===== src/rtl/lcd_pkg.sv =====
// Shared types and constants for the LCD text refresh block.
package lcd_pkg;

   // Top-level sequencing states
   typedef enum logic [3:0] {
      StIdle,
      StCmdL1,
      StCmdL2,
      StFetch,
      StLatch,
      StTx,
      StGap,
      StNextChar,
      StFin
   } lcd_state_e;

   // Nibble transmitter states
   typedef enum logic [2:0] {
      TxIdle,
      TxSetup,
      TxHigh,
      TxNib,
      TxHold
   } lcd_tx_state_e;

   localparam logic [7:0] LCD_CMD_LINE1 = 8'h80;
   localparam logic [7:0] LCD_CMD_LINE2 = 8'hC0;

   localparam int unsigned LCD_CHARS_PER_LINE = 16;
   localparam int unsigned LCD_CHARS_TOTAL    = 32;

   // Down-counter reload value; a requested duration of 0 still lasts 1 cycle
   function automatic logic [15:0] timer_load(input int unsigned cycles);
      return (cycles == 0) ? 16'd0 : 16'(cycles - 1);
   endfunction

endpackage


===== src/rtl/lcd_nibble_tx.sv =====
// Sends one byte to an HD44780 4-bit bus as two strobed nibbles, upper first.
// Owns setup, enable-high and inter-nibble timing.
module lcd_nibble_tx import lcd_pkg::*; #(
   parameter int unsigned T_SETUP  = 2,
   parameter int unsigned T_E_HIGH = 12,
   parameter int unsigned T_NIB    = 50
) (
   input  logic       clk,
   input  logic       reset,
   input  logic [7:0] tx_byte,
   input  logic       rs,
   input  logic       go,
   output logic [3:0] lcd_data,
   output logic       lcd_e,
   output logic       lcd_rs,
   output logic       ready
);

   lcd_tx_state_e state_q, state_d;
   logic [15:0]   cnt_q, cnt_d;
   logic [7:0]    byte_q, byte_d;
   logic [3:0]    nib_q, nib_d;
   logic          rs_q, rs_d;
   logic          e_q, e_d;
   logic          low_q, low_d;

   // Strobe sequencer: setup -> E high -> (gap, lower nibble) or final hold
   always_comb begin
      state_d = state_q;
      cnt_d   = cnt_q;
      byte_d  = byte_q;
      nib_d   = nib_q;
      rs_d    = rs_q;
      e_d     = e_q;
      low_d   = low_q;
      unique case (state_q)
         TxIdle: begin
            if (go) begin
               byte_d  = tx_byte;
               nib_d   = tx_byte[7:4];
               rs_d    = rs;
               low_d   = 1'b0;
               cnt_d   = timer_load(T_SETUP);
               state_d = TxSetup;
            end
         end
         TxSetup: begin
            if (cnt_q == 16'd0) begin
               e_d     = 1'b1;
               cnt_d   = timer_load(T_E_HIGH);
               state_d = TxHigh;
            end else begin
               cnt_d = cnt_q - 16'd1;
            end
         end
         TxHigh: begin
            if (cnt_q == 16'd0) begin
               e_d = 1'b0;
               if (low_q) begin
                  state_d = TxHold;
               end else begin
                  cnt_d   = timer_load(T_NIB);
                  state_d = TxNib;
               end
            end else begin
               cnt_d = cnt_q - 16'd1;
            end
         end
         TxNib: begin
            // Upper nibble stays on the bus through the gap, covering the hold cycle
            if (cnt_q == 16'd0) begin
               nib_d   = byte_q[3:0];
               low_d   = 1'b1;
               cnt_d   = timer_load(T_SETUP);
               state_d = TxSetup;
            end else begin
               cnt_d = cnt_q - 16'd1;
            end
         end
         TxHold: begin
            state_d = TxIdle;
         end
         default: begin
            state_d = TxIdle;
         end
      endcase
   end

   // State and bus registers
   always_ff @(posedge clk) begin
      if (reset) begin
         state_q <= TxIdle;
         cnt_q   <= 16'd0;
         byte_q  <= 8'd0;
         nib_q   <= 4'd0;
         rs_q    <= 1'b0;
         e_q     <= 1'b0;
         low_q   <= 1'b0;
      end else begin
         state_q <= state_d;
         cnt_q   <= cnt_d;
         byte_q  <= byte_d;
         nib_q   <= nib_d;
         rs_q    <= rs_d;
         e_q     <= e_d;
         low_q   <= low_d;
      end
   end

   assign lcd_data = nib_q;
   assign lcd_e    = e_q;
   assign lcd_rs   = rs_q;
   assign ready    = (state_q == TxIdle);

endmodule


===== src/rtl/lcd_text_refresh.sv =====
// Copies 32 characters from the character BRAM to a 2x16 LCD per start pulse.
// Define LCD_TEXT_REFRESH_LOOP_EN for continuous refresh after the first start.
module lcd_text_refresh import lcd_pkg::*; #(
   parameter logic [10:0] BASE_ADDR = 11'h000,
   parameter int unsigned T_SETUP   = 2,
   parameter int unsigned T_E_HIGH  = 12,
   parameter int unsigned T_NIB     = 50,
   parameter int unsigned T_CHAR    = 2000
) (
   input  logic        clk,
   input  logic        reset,
   input  logic        start,
   output logic [10:0] bram_addr,
   input  logic [7:0]  bram_do,
   output logic [3:0]  lcd_data,
   output logic        lcd_e,
   output logic        lcd_rs,
   output logic        lcd_rw,
   output logic        busy,
   output logic        done
);

   lcd_state_e  state_q, state_d;
   logic [4:0]  idx_q, idx_d;
   logic [15:0] gap_q, gap_d;
   logic [10:0] addr_q, addr_d;
   logic [7:0]  byte_q, byte_d;
   logic        rs_q, rs_d;
   logic        go_q, go_d;
   logic        busy_q, busy_d;
   logic        done_q, done_d;
   logic        tx_ready;

   // Pass sequencing: commands, BRAM fetch, byte transmit and inter-char gap
   always_comb begin
      state_d = state_q;
      idx_d   = idx_q;
      gap_d   = gap_q;
      addr_d  = addr_q;
      byte_d  = byte_q;
      rs_d    = rs_q;
      go_d    = 1'b0;
      busy_d  = busy_q;
      done_d  = 1'b0;
      unique case (state_q)
         StIdle: begin
            if (start) begin
               busy_d  = 1'b1;
               idx_d   = 5'd0;
               state_d = StCmdL1;
            end
         end
         StCmdL1: begin
            byte_d  = LCD_CMD_LINE1;
            rs_d    = 1'b0;
            go_d    = 1'b1;
            state_d = StTx;
         end
         StCmdL2: begin
            byte_d  = LCD_CMD_LINE2;
            rs_d    = 1'b0;
            go_d    = 1'b1;
            state_d = StTx;
         end
         StFetch: begin
            state_d = StLatch;
         end
         StLatch: begin
            byte_d  = bram_do;
            rs_d    = 1'b1;
            go_d    = 1'b1;
            state_d = StTx;
         end
         StTx: begin
            // go_q masks the ready still showing in the cycle the byte is handed over
            if (!go_q && tx_ready) begin
               gap_d   = timer_load(T_CHAR);
               state_d = StGap;
            end
         end
         StGap: begin
            if (gap_q != 16'd0) begin
               gap_d = gap_q - 16'd1;
            end else if (!rs_q) begin
               state_d = StFetch;
            end else if (idx_q == 5'(LCD_CHARS_PER_LINE - 1)) begin
               idx_d   = 5'(LCD_CHARS_PER_LINE);
               state_d = StCmdL2;
            end else if (idx_q == 5'(LCD_CHARS_TOTAL - 1)) begin
               state_d = StFin;
            end else begin
               state_d = StNextChar;
            end
         end
         StNextChar: begin
            idx_d   = idx_q + 5'd1;
            state_d = StFetch;
         end
         StFin: begin
`ifdef LCD_TEXT_REFRESH_LOOP_EN
            idx_d   = 5'd0;
            state_d = StCmdL1;
`else
            state_d = StIdle;
`endif
         end
         default: begin
            state_d = StIdle;
         end
      endcase
      if (state_d == StFin) begin
         done_d = 1'b1;
`ifndef LCD_TEXT_REFRESH_LOOP_EN
         busy_d = 1'b0;
`endif
      end
      // Address is registered so it is on the bus for the whole FETCH cycle
      if (state_d == StFetch) begin
         addr_d = BASE_ADDR + 11'(idx_d);
      end
   end

   // State registers
   always_ff @(posedge clk) begin
      if (reset) begin
         state_q <= StIdle;
         idx_q   <= 5'd0;
         gap_q   <= 16'd0;
         addr_q  <= BASE_ADDR;
         byte_q  <= 8'd0;
         rs_q    <= 1'b0;
         go_q    <= 1'b0;
         busy_q  <= 1'b0;
         done_q  <= 1'b0;
      end else begin
         state_q <= state_d;
         idx_q   <= idx_d;
         gap_q   <= gap_d;
         addr_q  <= addr_d;
         byte_q  <= byte_d;
         rs_q    <= rs_d;
         go_q    <= go_d;
         busy_q  <= busy_d;
         done_q  <= done_d;
      end
   end

   lcd_nibble_tx #(
      .T_SETUP  (T_SETUP),
      .T_E_HIGH (T_E_HIGH),
      .T_NIB    (T_NIB)
   ) u_tx (
      .clk      (clk),
      .reset    (reset),
      .tx_byte  (byte_q),
      .rs       (rs_q),
      .go       (go_q),
      .lcd_data (lcd_data),
      .lcd_e    (lcd_e),
      .lcd_rs   (lcd_rs),
      .ready    (tx_ready)
   );

   assign bram_addr = addr_q;
   assign lcd_rw    = 1'b0;
   assign busy      = busy_q;
   assign done      = done_q;

endmodule


===== config.mk =====
export PLATFORM = ihp-sg13g2
export DESIGN_NAME = lcd_text_refresh
export DESIGN_NICKNAME = d
export VERILOG_FILES = /design/src/rtl/lcd_pkg.sv /design/src/rtl/lcd_nibble_tx.sv /design/src/rtl/lcd_text_refresh.sv
export SDC_FILE = /design/constraint.sdc
export NUM_CORES = 1
export LEC_CHECK = 0
export BUFFER_PORTS_ARGS = -buffer_cell sg13g2_buf_2
export CAP_MARGIN = 30
export CORE_ASPECT_RATIO = 1.75
export CORE_MARGIN = 25
export CORE_UTILIZATION = 40
export DETAILED_ROUTE_END_ITERATION = 7
export HOLD_SLACK_MARGIN = 0.15
export PLACE_DENSITY = 0.67
export SYNTH_ARGS = -nofsm -noshare
export SYNTH_HDL_FRONTEND = slang
export SYNTH_SLANG_ARGS = --single-unit

===== constraint.sdc =====
create_clock -name clk -period 1.4 [get_ports clk]
set_input_delay 0.14 -clock clk [delete_from_list [all_inputs] [get_ports clk]]
set_output_delay 0.14 -clock clk [all_outputs]
set_load 0.02 [all_outputs]

==> results.ini, run 1 <==
[cells_and_area]
diodes = 0
area_growth_pct = 24.7
fillerInstances = 1035
fin_util_pct = 51.3
drive_gt1_share_pct = 11.3
nets = 622

[yosys]
yosysMostFrequentCell = dfrbpq_1
yosys.area_share.simple_pct = 27.1
synth_xor_area_share_pct = 1.40
syn_avg_cell_area_um2 = 15.5
yosys_warnings = 1
synth.area.top_cells = dfrbpq_1 48%, o21ai_1 5.9%, nor2_1 5.7%
ys_seq_area_share_pct = 48.0
synth_compound_area_share_pct = 15.5
postSynthCellCount = 469
synth_cell_types = 38
synth_top_flop_cell = dfrbpq_1
yosys-top-cells-count = 71 x dfrbpq_1, 57 x nor2_1, 47 x o21ai_1
muxShareOfSynthArea_pct = 1.50
syn_area_mm2 = 0.00725
synth_top_area_share_pct = 48.0
yosysTopAreaCell = dfrbpq_1
synth_comb_area_leader = simple AND/OR/NAND/NOR gates
ys_ff_latch = 71

[placement]
hpwl_mm = 10.4
gp_congestion = 0.471
io_buffers = 23

[clock_tree]
cts_root_buf = buf_8
cts_buffer_depth = 2
numClockSinks = 71
cts_max_level = 4
cts.clk_slew.worst_paths_ps = 30
cts_buffers = 17
cts_tree = done
clkLatencyLatePin_ps = 300

[routing]
vias_per_cell = 5.79
final_antenna_net_count = 0
drtPass1Iterations = 4
drt_first_iter_violations = 258
drc = 0
wl_per_cell_um = 22.1
vias = 3577
drt-total-wl_mm = 13.6

[power_and_ir_drop]
ir_drop_uv = 9330
swShare_pct = 26.6
pwr-share-seq_pct = 42.7
internal_power_mw = 5.83
clockPowerShare_pct = 30.6
p_leak_nw = 578
power.density_mw_per_mm2 = 879
p_comb_share_pct = 26.8
p_sw_mw = 2.12

[timing]
worst_pin_slew_ps = 328
fin_setup_tns_ps = 0
setup_violations = 0
finalWorstPathRequiredPeriod_ps = 1340
hold_violations = 0
drv_fanout = 1
maxSlewHeadroom_pct = 86.9
finalMaxSlewViolations = 0
timing.fmax_ghz = 0.744
rsz0062_at_grt = true
period_share_pct = 96.1
skew_ps = 7.56

[status]
outcome = complete, but fails checks
violations = max-fanout violations

[global_routing]
grtUsagemetal4_pct = 0.291
track_usage_pct = 5.45
gr-usage-metal3_pct = 7.34
grt_util_metal2_pct = 15.2
antenna_found_initial = 0
grt_max_degree = 17
grt_pass1_vias = 3438
grt-ovfl-total = 0
top_usage_layer = Metal2
grt_pass1_wl_mm = 21.3

[floorplanning]
design.die.area_mm2 = 0.0346
rows = 46
die_h_um = 228
nWellTaps = 0
num_io_pins = 31
die_w_um = 152
core_mm2 = 0.0176
start_util_pct = 41.2

[worst_hold_path]
hold_class = input pin to flip-flop
worstHoldPathCells = 4

[critical_path]
slowest_delay_ps = 220
critPathLaunchType = flip-flop
cp_slowest_cell = dfrbpq_1
crit_required_ps = 1570
reg2reg_depth = 8
worstSetupPathType = flip-flop to flip-flop
crit_chain = and2_2 > nand4_1 > buf_2 > nor3_2 > a21oi_2 > buf_1 > a22oi_1 > a21oi_1
critPathCaptureType = flip-flop
cp.arrival_ps = 1510
cp_max_fo = 6

[job]
cap_viol_max_count = 0

[worst paths after layout]
| path | startpoint | endpoint | slack, ps |
|---|---|---|---|
| worst max-delay path | idx_q[0]$_SDFF_PP0_ | bram_addr[0]$_SDFFE_PP0P_ | 60 |
| worst min-delay path | bram_do[6] | byte_q[6]$_SDFFE_PP0P_ | 180 |
| worst max register to register | idx_q[0]$_SDFF_PP0_ | bram_addr[0]$_SDFFE_PP0P_ | 60 |
| worst min register to register | gap_q[15]$_SDFFE_PP0P_ | gap_q[15]$_SDFFE_PP0P_ | 290 |
[state kept, by name, summed over array words and instances (netlist names)]
| signal | cells |
|---|---|
| state_q | 4 |
| idx_q | 5 |
| bram_addr | 5 |
| u_tx.byte_q | 4 |
| gap_q | 16 |
| u_tx.lcd_e | 1 |
| u_tx.state_q | 3 |
| u_tx.low_q | 1 |
| go_q | 1 |
| u_tx.lcd_data | 4 |
| u_tx.cnt_q | 16 |
| byte_q | 8 |
| busy | 1 |
| rs_q | 1 |
| u_tx.lcd_rs | 1 |
[critical path: cells and delay by family, from the launching register on]
| family | cells | cell delay (ps) |
|---|---|---|
| flip-flops | 1 | 220 |
| buffers and inverters | 2 | 220 |
| AO/OA/AOI/OAI | 3 | 370 |
| AND/OR/NAND/NOR | 3 | 400 |
[layout make-up]
class                           instances  area, um2  area share [%]
Clock buffer                           17        749            8.29
Sequential cell                        71       3480            38.5
Inverter                               12       65.3           0.722
Timing Repair Buffer                   89        791            8.75
Tie cell                               78        566            6.26
Clock inverter                          9       49.0           0.542
Multi-Input combinational cell        342       3340            36.9
[per-layer routing]
metal   routed length, um  part of all wire [%]
Metal2               7710                    57
Metal5                 30                  0.22
Metal4                782                   5.7
Metal3               5120                    38
[power by group through the flow]
stage	clock, mW	sequential (mW)	combinational, mW
floorplan	0	3.37	1.59
global placement	0	3.39	1.87
detailed placement	0	3.41	1.93
CTS	2.48	3.38	1.96
global route	2.56	3.43	2.37
finish	2.43	3.39	2.13
[metrics by stage]
step                hold WS (ps)  power [mW]  instances  cell area, um2  worst slack [ps]
floorplan                    254        4.96        545            7800               186
global placement             272        5.26        569            7940              54.8
detailed placement           275        5.33        569            7940              37.2
CTS                          166        7.82        603            8870              33.6
global route                 178        8.35        618            9040             -32.6
finish                       184        7.95        618            9040              55.1
[kinds of logic after synthesis]
group                     count (synthesis)
DFF                                      71
xor gates and xnor gates                  7
and+or+nand+nor                         214
AOI/OAI and AO/OA                       115
muxes                                     6
other                                     2
buffers and inverters                    54
[repair_timing]
action	CTS	global route
hold endpoints to repair	9	0
setup endpoints to repair	0	28
resized for setup	0	11
hold buffers	8	0
setup buffers	0	15
[cells in the final DEF, fill, tap and decap left out, types with 2 or more instances in the layout]
| cell | count |
|---|---|
| xor2_1 | 5 |
| dfrbpq_1 | 68 |
| dfrbpq_2 | 3 |
| buf_16 | 16 |
| inv_1 | 21 |
| a21o_1 | 6 |
| nand2b_1 | 20 |
| or3_1 | 5 |
| and3_1 | 5 |
| buf_8 | 2 |
| nor2_1 | 56 |
| xnor2_1 | 2 |
| dlygate4sd3_1 | 8 |
| nor2_2 | 3 |
| a221oi_1 | 6 |
| and2_1 | 5 |
| buf_2 | 31 |
| tielo | 7 |
| nor4_1 | 9 |
| a21oi_1 | 43 |
| a22oi_1 | 12 |
| tiehi | 71 |
| mux2_1 | 6 |
| nand3_1 | 14 |
| nor2b_1 | 15 |
| nand4_1 | 3 |
| o21ai_1 | 47 |
| nor3_2 | 3 |
| or4_1 | 4 |
| nor4_2 | 7 |
| or2_1 | 9 |
| nand2_1 | 32 |
| buf_1 | 49 |
| nor3_1 | 18 |
Power figures use the tool's default switching activity.
==> run 2, diff against run 1 <==
--- a/config.mk
+++ b/config.mk
@@ -10,6 +10,7 @@
 export CORE_ASPECT_RATIO = 1.75
 export CORE_MARGIN = 25
 export CORE_UTILIZATION = 40
+export CTS_BUF_LIST = sg13g2_buf_4
 export DETAILED_ROUTE_END_ITERATION = 7
 export HOLD_SLACK_MARGIN = 0.15
 export PLACE_DENSITY = 0.67
==> results.ini, run 2 (synthesized netlist as in run 1, its figures left out) <==
[floorplanning]
num_io_pins = 31  ; unchanged
start_util_pct = 41.2  ; unchanged
die_w_um = 152  ; unchanged
nWellTaps = 0  ; unchanged
design.die.area_mm2 = 0.0346  ; unchanged
die_h_um = 228  ; unchanged
core_mm2 = 0.0176  ; unchanged
rows = 46  ; unchanged

[critical_path]
cpLargestDelayFamily = simple AND/OR/NAND/NOR gates  ; unchanged
worstSetupPathType = flip-flop to flip-flop  ; unchanged
path_buf_inv = 0  ; was 2
cp_max_fo = 4  ; was 6
crit_required_ps = 1570  ; about the same
slowest_delay_ps = 250  ; was 220 ps
cp_slowest_cell = or4_1  ; was dfrbpq_1
crit_chain = or4_1 > or2_1 > nor3_2 > a21oi_2 > a221oi_1 > a21oi_1  ; was and2_2 > nand4_1 > buf_2 > nor3_2 > a21oi_2 > buf_1 > a22oi_1 > a21oi_1
critPathCaptureType = flip-flop  ; unchanged
critPathLaunchType = flip-flop  ; unchanged
cp.arrival_ps = 1480  ; was 1510 ps

[global_routing]
gr-usage-metal3_pct = 7.34  ; unchanged
grt_pass1_wl_mm = 21.2  ; was 21.3 mm
grt_pass1_vias = 3434  ; was 3438
grt_util_metal2_pct = 14.9  ; was 15.2%
antenna_found_initial = 0  ; unchanged
top_usage_layer = Metal2  ; unchanged
grt-ovfl-total = 0  ; unchanged
grtUsagemetal4_pct = 0.304  ; was 0.291%
track_usage_pct = 5.38  ; was 5.45%
grt_max_degree = 17  ; unchanged

[cells_and_area]
final_common_cell = tiehi  ; unchanged
finalInstanceArea_mm2 = 0.00855  ; was 0.00904 mm2
reg_top3 = gap_q: 16 flops, u_tx.cnt_q: 16 flops, byte_q: 8 flops  ; unchanged
diodes = 0  ; unchanged
fillerInstances = 1080  ; was 1035
area_growth_pct = 17.9  ; was 24.7%
drive_gt1_share_pct = 11.0  ; was 11.3%
nets = 625  ; was 622
layout_common_cells = 71 x tiehi, 69 x dfrbpq_1, 56 x nor2_1  ; was 71 x tiehi, 68 x dfrbpq_1, 56 x nor2_1

[routing]
drtPass1Iterations = 4  ; unchanged
vias_per_cell = 5.75  ; was 5.79
drt_first_iter_violations = 290  ; was 258
vias = 3570  ; was 3577
metal2Wirelength_mm = 7.72  ; was 7.71 mm
wl_per_cell_um = 21.7  ; was 22.1 um
drc = 0  ; unchanged
final_antenna_net_count = 0  ; unchanged
dr_wl_metal3_mm = 5.13  ; was 5.12 mm
wl_metal4_um = 630  ; was 782 um
drt-total-wl_mm = 13.5  ; was 13.6 mm

[clock_tree]
cts_buffer_depth = 2  ; unchanged
clkLatencyLatePin_ps = 300  ; about the same
cts_buffers = 17  ; unchanged
cts_tree = done  ; unchanged
cts.clk_slew.worst_paths_ps = 40  ; was 30 ps
cts_root_buf = buf_4  ; was buf_8
numClockSinks = 71  ; unchanged
cts_max_level = 4  ; unchanged

[timing]
skew_ps = 6.38  ; was 7.56 ps
period_share_pct = 93.8  ; was 96.1%
rsz0062_at_grt = true  ; unchanged
worst_pin_slew_ps = 341  ; was 328 ps
finalMaxSlewViolations = 0  ; unchanged
timing.fmax_ghz = 0.762  ; was 0.744 GHz
fin_hold_ws_ps = 184  ; about the same
finalWorstSetupSlack_ps = 87.4  ; was 55.1 ps
maxSlewHeadroom_pct = 86.4  ; was 86.9%
drv_fanout = 1  ; unchanged
setup_violations = 0  ; unchanged
finalWorstPathRequiredPeriod_ps = 1310  ; was 1340 ps
hold_violations = 0  ; unchanged

[power_and_ir_drop]
ir_drop_uv = 8360  ; was 9330 uV
p_sw_mw = 1.92  ; was 2.12 mW
internal_power_mw = 4.55  ; was 5.83 mW
clockPowerShare_pct = 14.7  ; was 30.6%
p_comb_share_pct = 33.1  ; was 26.8%
power.density_mw_per_mm2 = 758  ; was 879 mW/mm2
swShare_pct = 29.7  ; was 26.6%
pwr-share-seq_pct = 52.2  ; was 42.7%
p_leak_nw = 591  ; was 578 nW

[placement]
io_buffers = 23  ; unchanged
hpwl_mm = 10.4  ; unchanged
gp_congestion = 0.471  ; unchanged
placed_area_mm2 = 0.00794  ; unchanged
dp_slack_ps = 37.2  ; unchanged

[job]
cap_viol_max_count = 0  ; unchanged

[status]
violations = max-fanout violations  ; unchanged
outcome = complete, but fails checks  ; unchanged

[worst_hold_path]
hold_class = input pin to flip-flop  ; unchanged

[run 2: cell types whose count changed in the layout (fill, tap and decap cells not counted)]
cell      delta
buf_4       +18
buf_16      -16
buf_1        +4
buf_8        -2
buf_2        -1
dfrbpq_1     +1
dfrbpq_2     -1
[run 2: through the flow]
step / instances / utilization (%) / power [mW] / setup TNS (ps)
floorplan: 545 / - / 4.96 / 0
global placement: 569 / 45.1 / 5.26 / 0
detailed placement: 569 / 45.1 / 5.33 / 0
CTS: 603 / 47.5 / 6.31 / 0
global route: 621 / 48.5 / 6.85 / -45.3
finish: 621 / 48.5 / 6.48 / 0
[run 2: path summary, 6_finish.rpt]
kind,startpoint,endpoint,slack [ps],depth (start not counted)
min reg2reg,gap_q[15]$_SDFFE_PP0P_,gap_q[15]$_SDFFE_PP0P_,290,1
max,gap_q[12]$_SDFFE_PP0P_,bram_addr[3]$_SDFFE_PP0P_,90,6
max reg2reg,gap_q[12]$_SDFFE_PP0P_,bram_addr[3]$_SDFFE_PP0P_,90,6
min,bram_do[6],byte_q[6]$_SDFFE_PP0P_,180,4
[run 2: what timing repair did]
action,in CTS,in global routing
resized for setup,0,10
endpoints found under the setup margin,0,27
endpoints found under the hold margin,8,0
setup buffers,0,18
hold buffers,8,0
[run 2: per-layer routing]
| layer | up-vias | part of all wire, % |
|---|---|---|
| Metal3 | 104 | 38 |
| Metal1 | 1895 | - |
| Metal2 | 1569 | 57 |
| Metal5 | - | 0.12 |
| Metal4 | 2 | 4.7 |
[run 2: final cells by class]
type                            instances  area (um2)  share of cell area (%)
Clock buffer                           17         247                    2.89
Tie cell                               78         566                    6.62
Multi-Input combinational cell        342        3340                    39.0
Clock inverter                          9        49.0                   0.573
Sequential cell                        71        3480                    40.7
Timing Repair Buffer                   92         802                    9.38
Inverter                               12        65.3                   0.764
[run 2: power by group through the flow]
stage	logic [mW]	clock network [mW]	registers, mW
2_1_floorplan	1.59	0	3.37
3_3_place_gp	1.87	0	3.39
3_5_place_dp	1.93	0	3.41
4_1_cts	1.96	0.985	3.37
5_1_grt	2.38	1.06	3.41
6_report	2.14	0.952	3.38
[run 2: worst register-to-register path: cells and delay by family, from the launching register on]
kind	cells	stage delay [ps]
DFF	1	210
and+or+nand+nor	3	560
AOI/OAI and AO/OA	3	420
==> run 3, diff against run 2 <==
--- a/config.mk
+++ b/config.mk
@@ -5,7 +5,7 @@
 export SDC_FILE = /design/constraint.sdc
 export NUM_CORES = 1
 export LEC_CHECK = 0
-export BUFFER_PORTS_ARGS = -buffer_cell sg13g2_buf_2
+export BUFFER_PORTS_ARGS = -buffer_cell sg13g2_buf_4
 export CAP_MARGIN = 30
 export CORE_ASPECT_RATIO = 1.75
 export CORE_MARGIN = 25
@@ -13,7 +13,7 @@
 export CTS_BUF_LIST = sg13g2_buf_4
 export DETAILED_ROUTE_END_ITERATION = 7
 export HOLD_SLACK_MARGIN = 0.15
-export PLACE_DENSITY = 0.67
+export MAX_ROUTING_LAYER = Metal4
 export SYNTH_ARGS = -nofsm -noshare
 export SYNTH_HDL_FRONTEND = slang
 export SYNTH_SLANG_ARGS = --single-unit
==> results.ini, run 3 (synthesized netlist as in run 1, its figures left out) <==
[floorplanning]
design.die.area_mm2 = 0.0346  ; unchanged
core_mm2 = 0.0176  ; unchanged
rows = 46  ; unchanged
die_h_um = 228  ; unchanged
nWellTaps = 0  ; unchanged
start_util_pct = 41.2  ; unchanged
num_io_pins = 31  ; unchanged
die_w_um = 152  ; unchanged

[power_and_ir_drop]
ir_drop_uv = 7700  ; was 8360 uV
power.density_mw_per_mm2 = 754  ; was 758 mW/mm2
p_total_mw = 6.58  ; was 6.48 mW
p_leak_nw = 588  ; was 591 nW

[timing]
drv_fanout = 1  ; unchanged
skew_ps = 9.89  ; was 6.38 ps
fin_hold_ws_ps = 215  ; was 184 ps
timing.fmax_ghz = 0.758  ; was 0.762 GHz
finalMaxSlewViolations = 0  ; unchanged
finalWorstPathRequiredPeriod_ps = 1320  ; was 1310 ps
worst_pin_slew_ps = 337  ; was 341 ps
fin_setup_tns_ps = 0  ; unchanged
hold_violations = 0  ; unchanged
maxSlewHeadroom_pct = 86.6  ; was 86.4%
period_share_pct = 94.2  ; was 93.8%
setup_violations = 0  ; unchanged

[status]
violations = max-fanout violations  ; unchanged
outcome = complete, but fails checks  ; unchanged

[critical_path]
cpLargestDelayFamily = simple AND/OR/NAND/NOR gates  ; unchanged
slowest_delay_ps = 230  ; was 250 ps
r2r-start = gap_q[7]$_SDFFE_PP0P_  ; was gap_q[12]$_SDFFE_PP0P_
worstSetupPathType = flip-flop to flip-flop  ; unchanged
cp_slowest_cell = or4_1  ; unchanged
rrSetupSlack_ps = 80  ; was 90 ps
cpMostUsedCell = a21oi_1
critPathLaunchType = flip-flop  ; unchanged
path_buf_inv = 1  ; was 0
crit_required_ps = 1560  ; was 1570 ps
critPathCaptureType = flip-flop  ; unchanged
startpoint = gap_q[7]$_SDFFE_PP0P_  ; was gap_q[12]$_SDFFE_PP0P_
cp.arrival_ps = 1480  ; about the same
cp_max_fo = 6  ; was 4
crit_chain = buf_1 > or4_1 > nor3_1 > nand2_1 > a21oi_1 > o21ai_1 > a21oi_1  ; was or4_1 > or2_1 > nor3_2 > a21oi_2 > a221oi_1 > a21oi_1

[routing]
drc = 0  ; unchanged
wl_per_cell_um = 22.0  ; was 21.7 um
vias_per_cell = 5.78  ; was 5.75
drtPass1Iterations = 4  ; unchanged
final_antenna_net_count = 0  ; unchanged
drt-total-wl_mm = 13.7  ; was 13.5 mm
drt_first_iter_violations = 172  ; was 290
vias = 3603  ; was 3570

[clock_tree]
cts_max_level = 4  ; unchanged
clkLatencyLatePin_ps = 290  ; was 300 ps
cts_root_buf = buf_4  ; unchanged
numClockSinks = 71  ; unchanged
cts.clk_slew.worst_paths_ps = 40  ; about the same
cts_tree = done  ; unchanged
cts_buffers = 17  ; unchanged
cts_buffer_depth = 2  ; unchanged

[job]
cap_viol_max_count = 0  ; unchanged

[cells_and_area]
diodes = 0  ; unchanged
area_growth_pct = 20.5  ; was 17.9%
final_common_cell = tiehi  ; unchanged
finalInstanceArea_mm2 = 0.00874  ; was 0.00855 mm2
nets = 627  ; was 625
drive_gt1_share_pct = 11.2  ; was 11.0%
reg_top3 = gap_q: 16 flops, u_tx.cnt_q: 16 flops, byte_q: 8 flops  ; unchanged
layout_common_cells = 71 x tiehi, 70 x dfrbpq_1, 57 x nor2_1  ; was 71 x tiehi, 69 x dfrbpq_1, 56 x nor2_1
fin_util_pct = 49.6  ; was 48.5%

[worst_hold_path]
hold_class = input pin to flip-flop  ; unchanged
min_from = bram_do[6]  ; unchanged

[global_routing]
gr-usage-metal3_pct = 6.71  ; was 7.34%
grt_pass1_wl_mm = 21.6  ; was 21.2 mm
top_usage_layer = Metal2  ; unchanged
track_usage_pct = 7.72  ; was 5.38%
grt_pass1_vias = 3426  ; was 3434
antenna_found_initial = 0  ; unchanged
grt_max_degree = 17  ; unchanged
grt_util_metal2_pct = 16.3  ; was 14.9%
grt-ovfl-total = 0  ; unchanged
grtUsagemetal4_pct = 0.436  ; was 0.304%

[placement]
gp_congestion = 0.590  ; was 0.471
placed_area_mm2 = 0.00816  ; was 0.00794 mm2
io_buffers = 23  ; unchanged
hpwl_mm = 10.7  ; was 10.4 mm

==> run 3: cell count changes in the layout (fill, tap and decap cells not counted), sizes merged <==
cell,change
buf,+2
==> run 3: worst register-to-register path: cells and delay by family, from the launching register on <==
family	cells	stage delay [ps]
compound gates	3	270
buf+inv	1	130
flops	1	190
simple gates	3	610
==> run 3: per-stage QoR <==
step           setup WS, ps  instances
3_3_place_gp           80.3        577
4_1_cts                28.8        611
2_1_floorplan           186        545
5_1_grt               -7.92        623
6_report               80.8        623
3_5_place_dp           46.4        577
==> run 3: what timing repair did <==
| action | CTS | global route |
|---|---|---|
| setup buffers | 0 | 12 |
| endpoints found under the hold margin | 12 | 0 |
| gates resized for setup | 0 | 9 |
| endpoints found under the setup margin | 0 | 21 |
| hold buffers | 8 | 0 |
==> run 3: final timing paths <==
kind / end / cells past startpoint
worst max-delay path: gap_q[5]$_SDFFE_PP0P_ / 7
worst min-delay path: byte_q[6]$_SDFFE_PP0P_ / 4
worst max register to register: gap_q[5]$_SDFFE_PP0P_ / 7
worst min register to register: u_tx.cnt_q[15]$_SDFFE_PP0P_ / 1
==> run 3: layout make-up <==
class                      count  area [um2]
clock buffer                  17         247
inverter                      12        65.3
tie                           78         566
sequential                    71        3480
multi-input combinational    342        3340
clock inverter                 9        49.0
fill                        1068        8870
timing repair buffer          94         987
==> run 3: per-layer routing <==
layer,wire length (um),vias up
Metal2,8180,1584
Metal3,4660,119
Metal5,0,-
Metal4,895,0
Metal1,-,1900
==> run 3: report_power, final <==
| part | switching, mW | internal [mW] |
|---|---|---|
| sequential | 0.185 | 3.19 |
| combinational | 1.27 | 0.998 |
| clock | 0.481 | 0.461 |
| total | 1.94 | 4.65 |
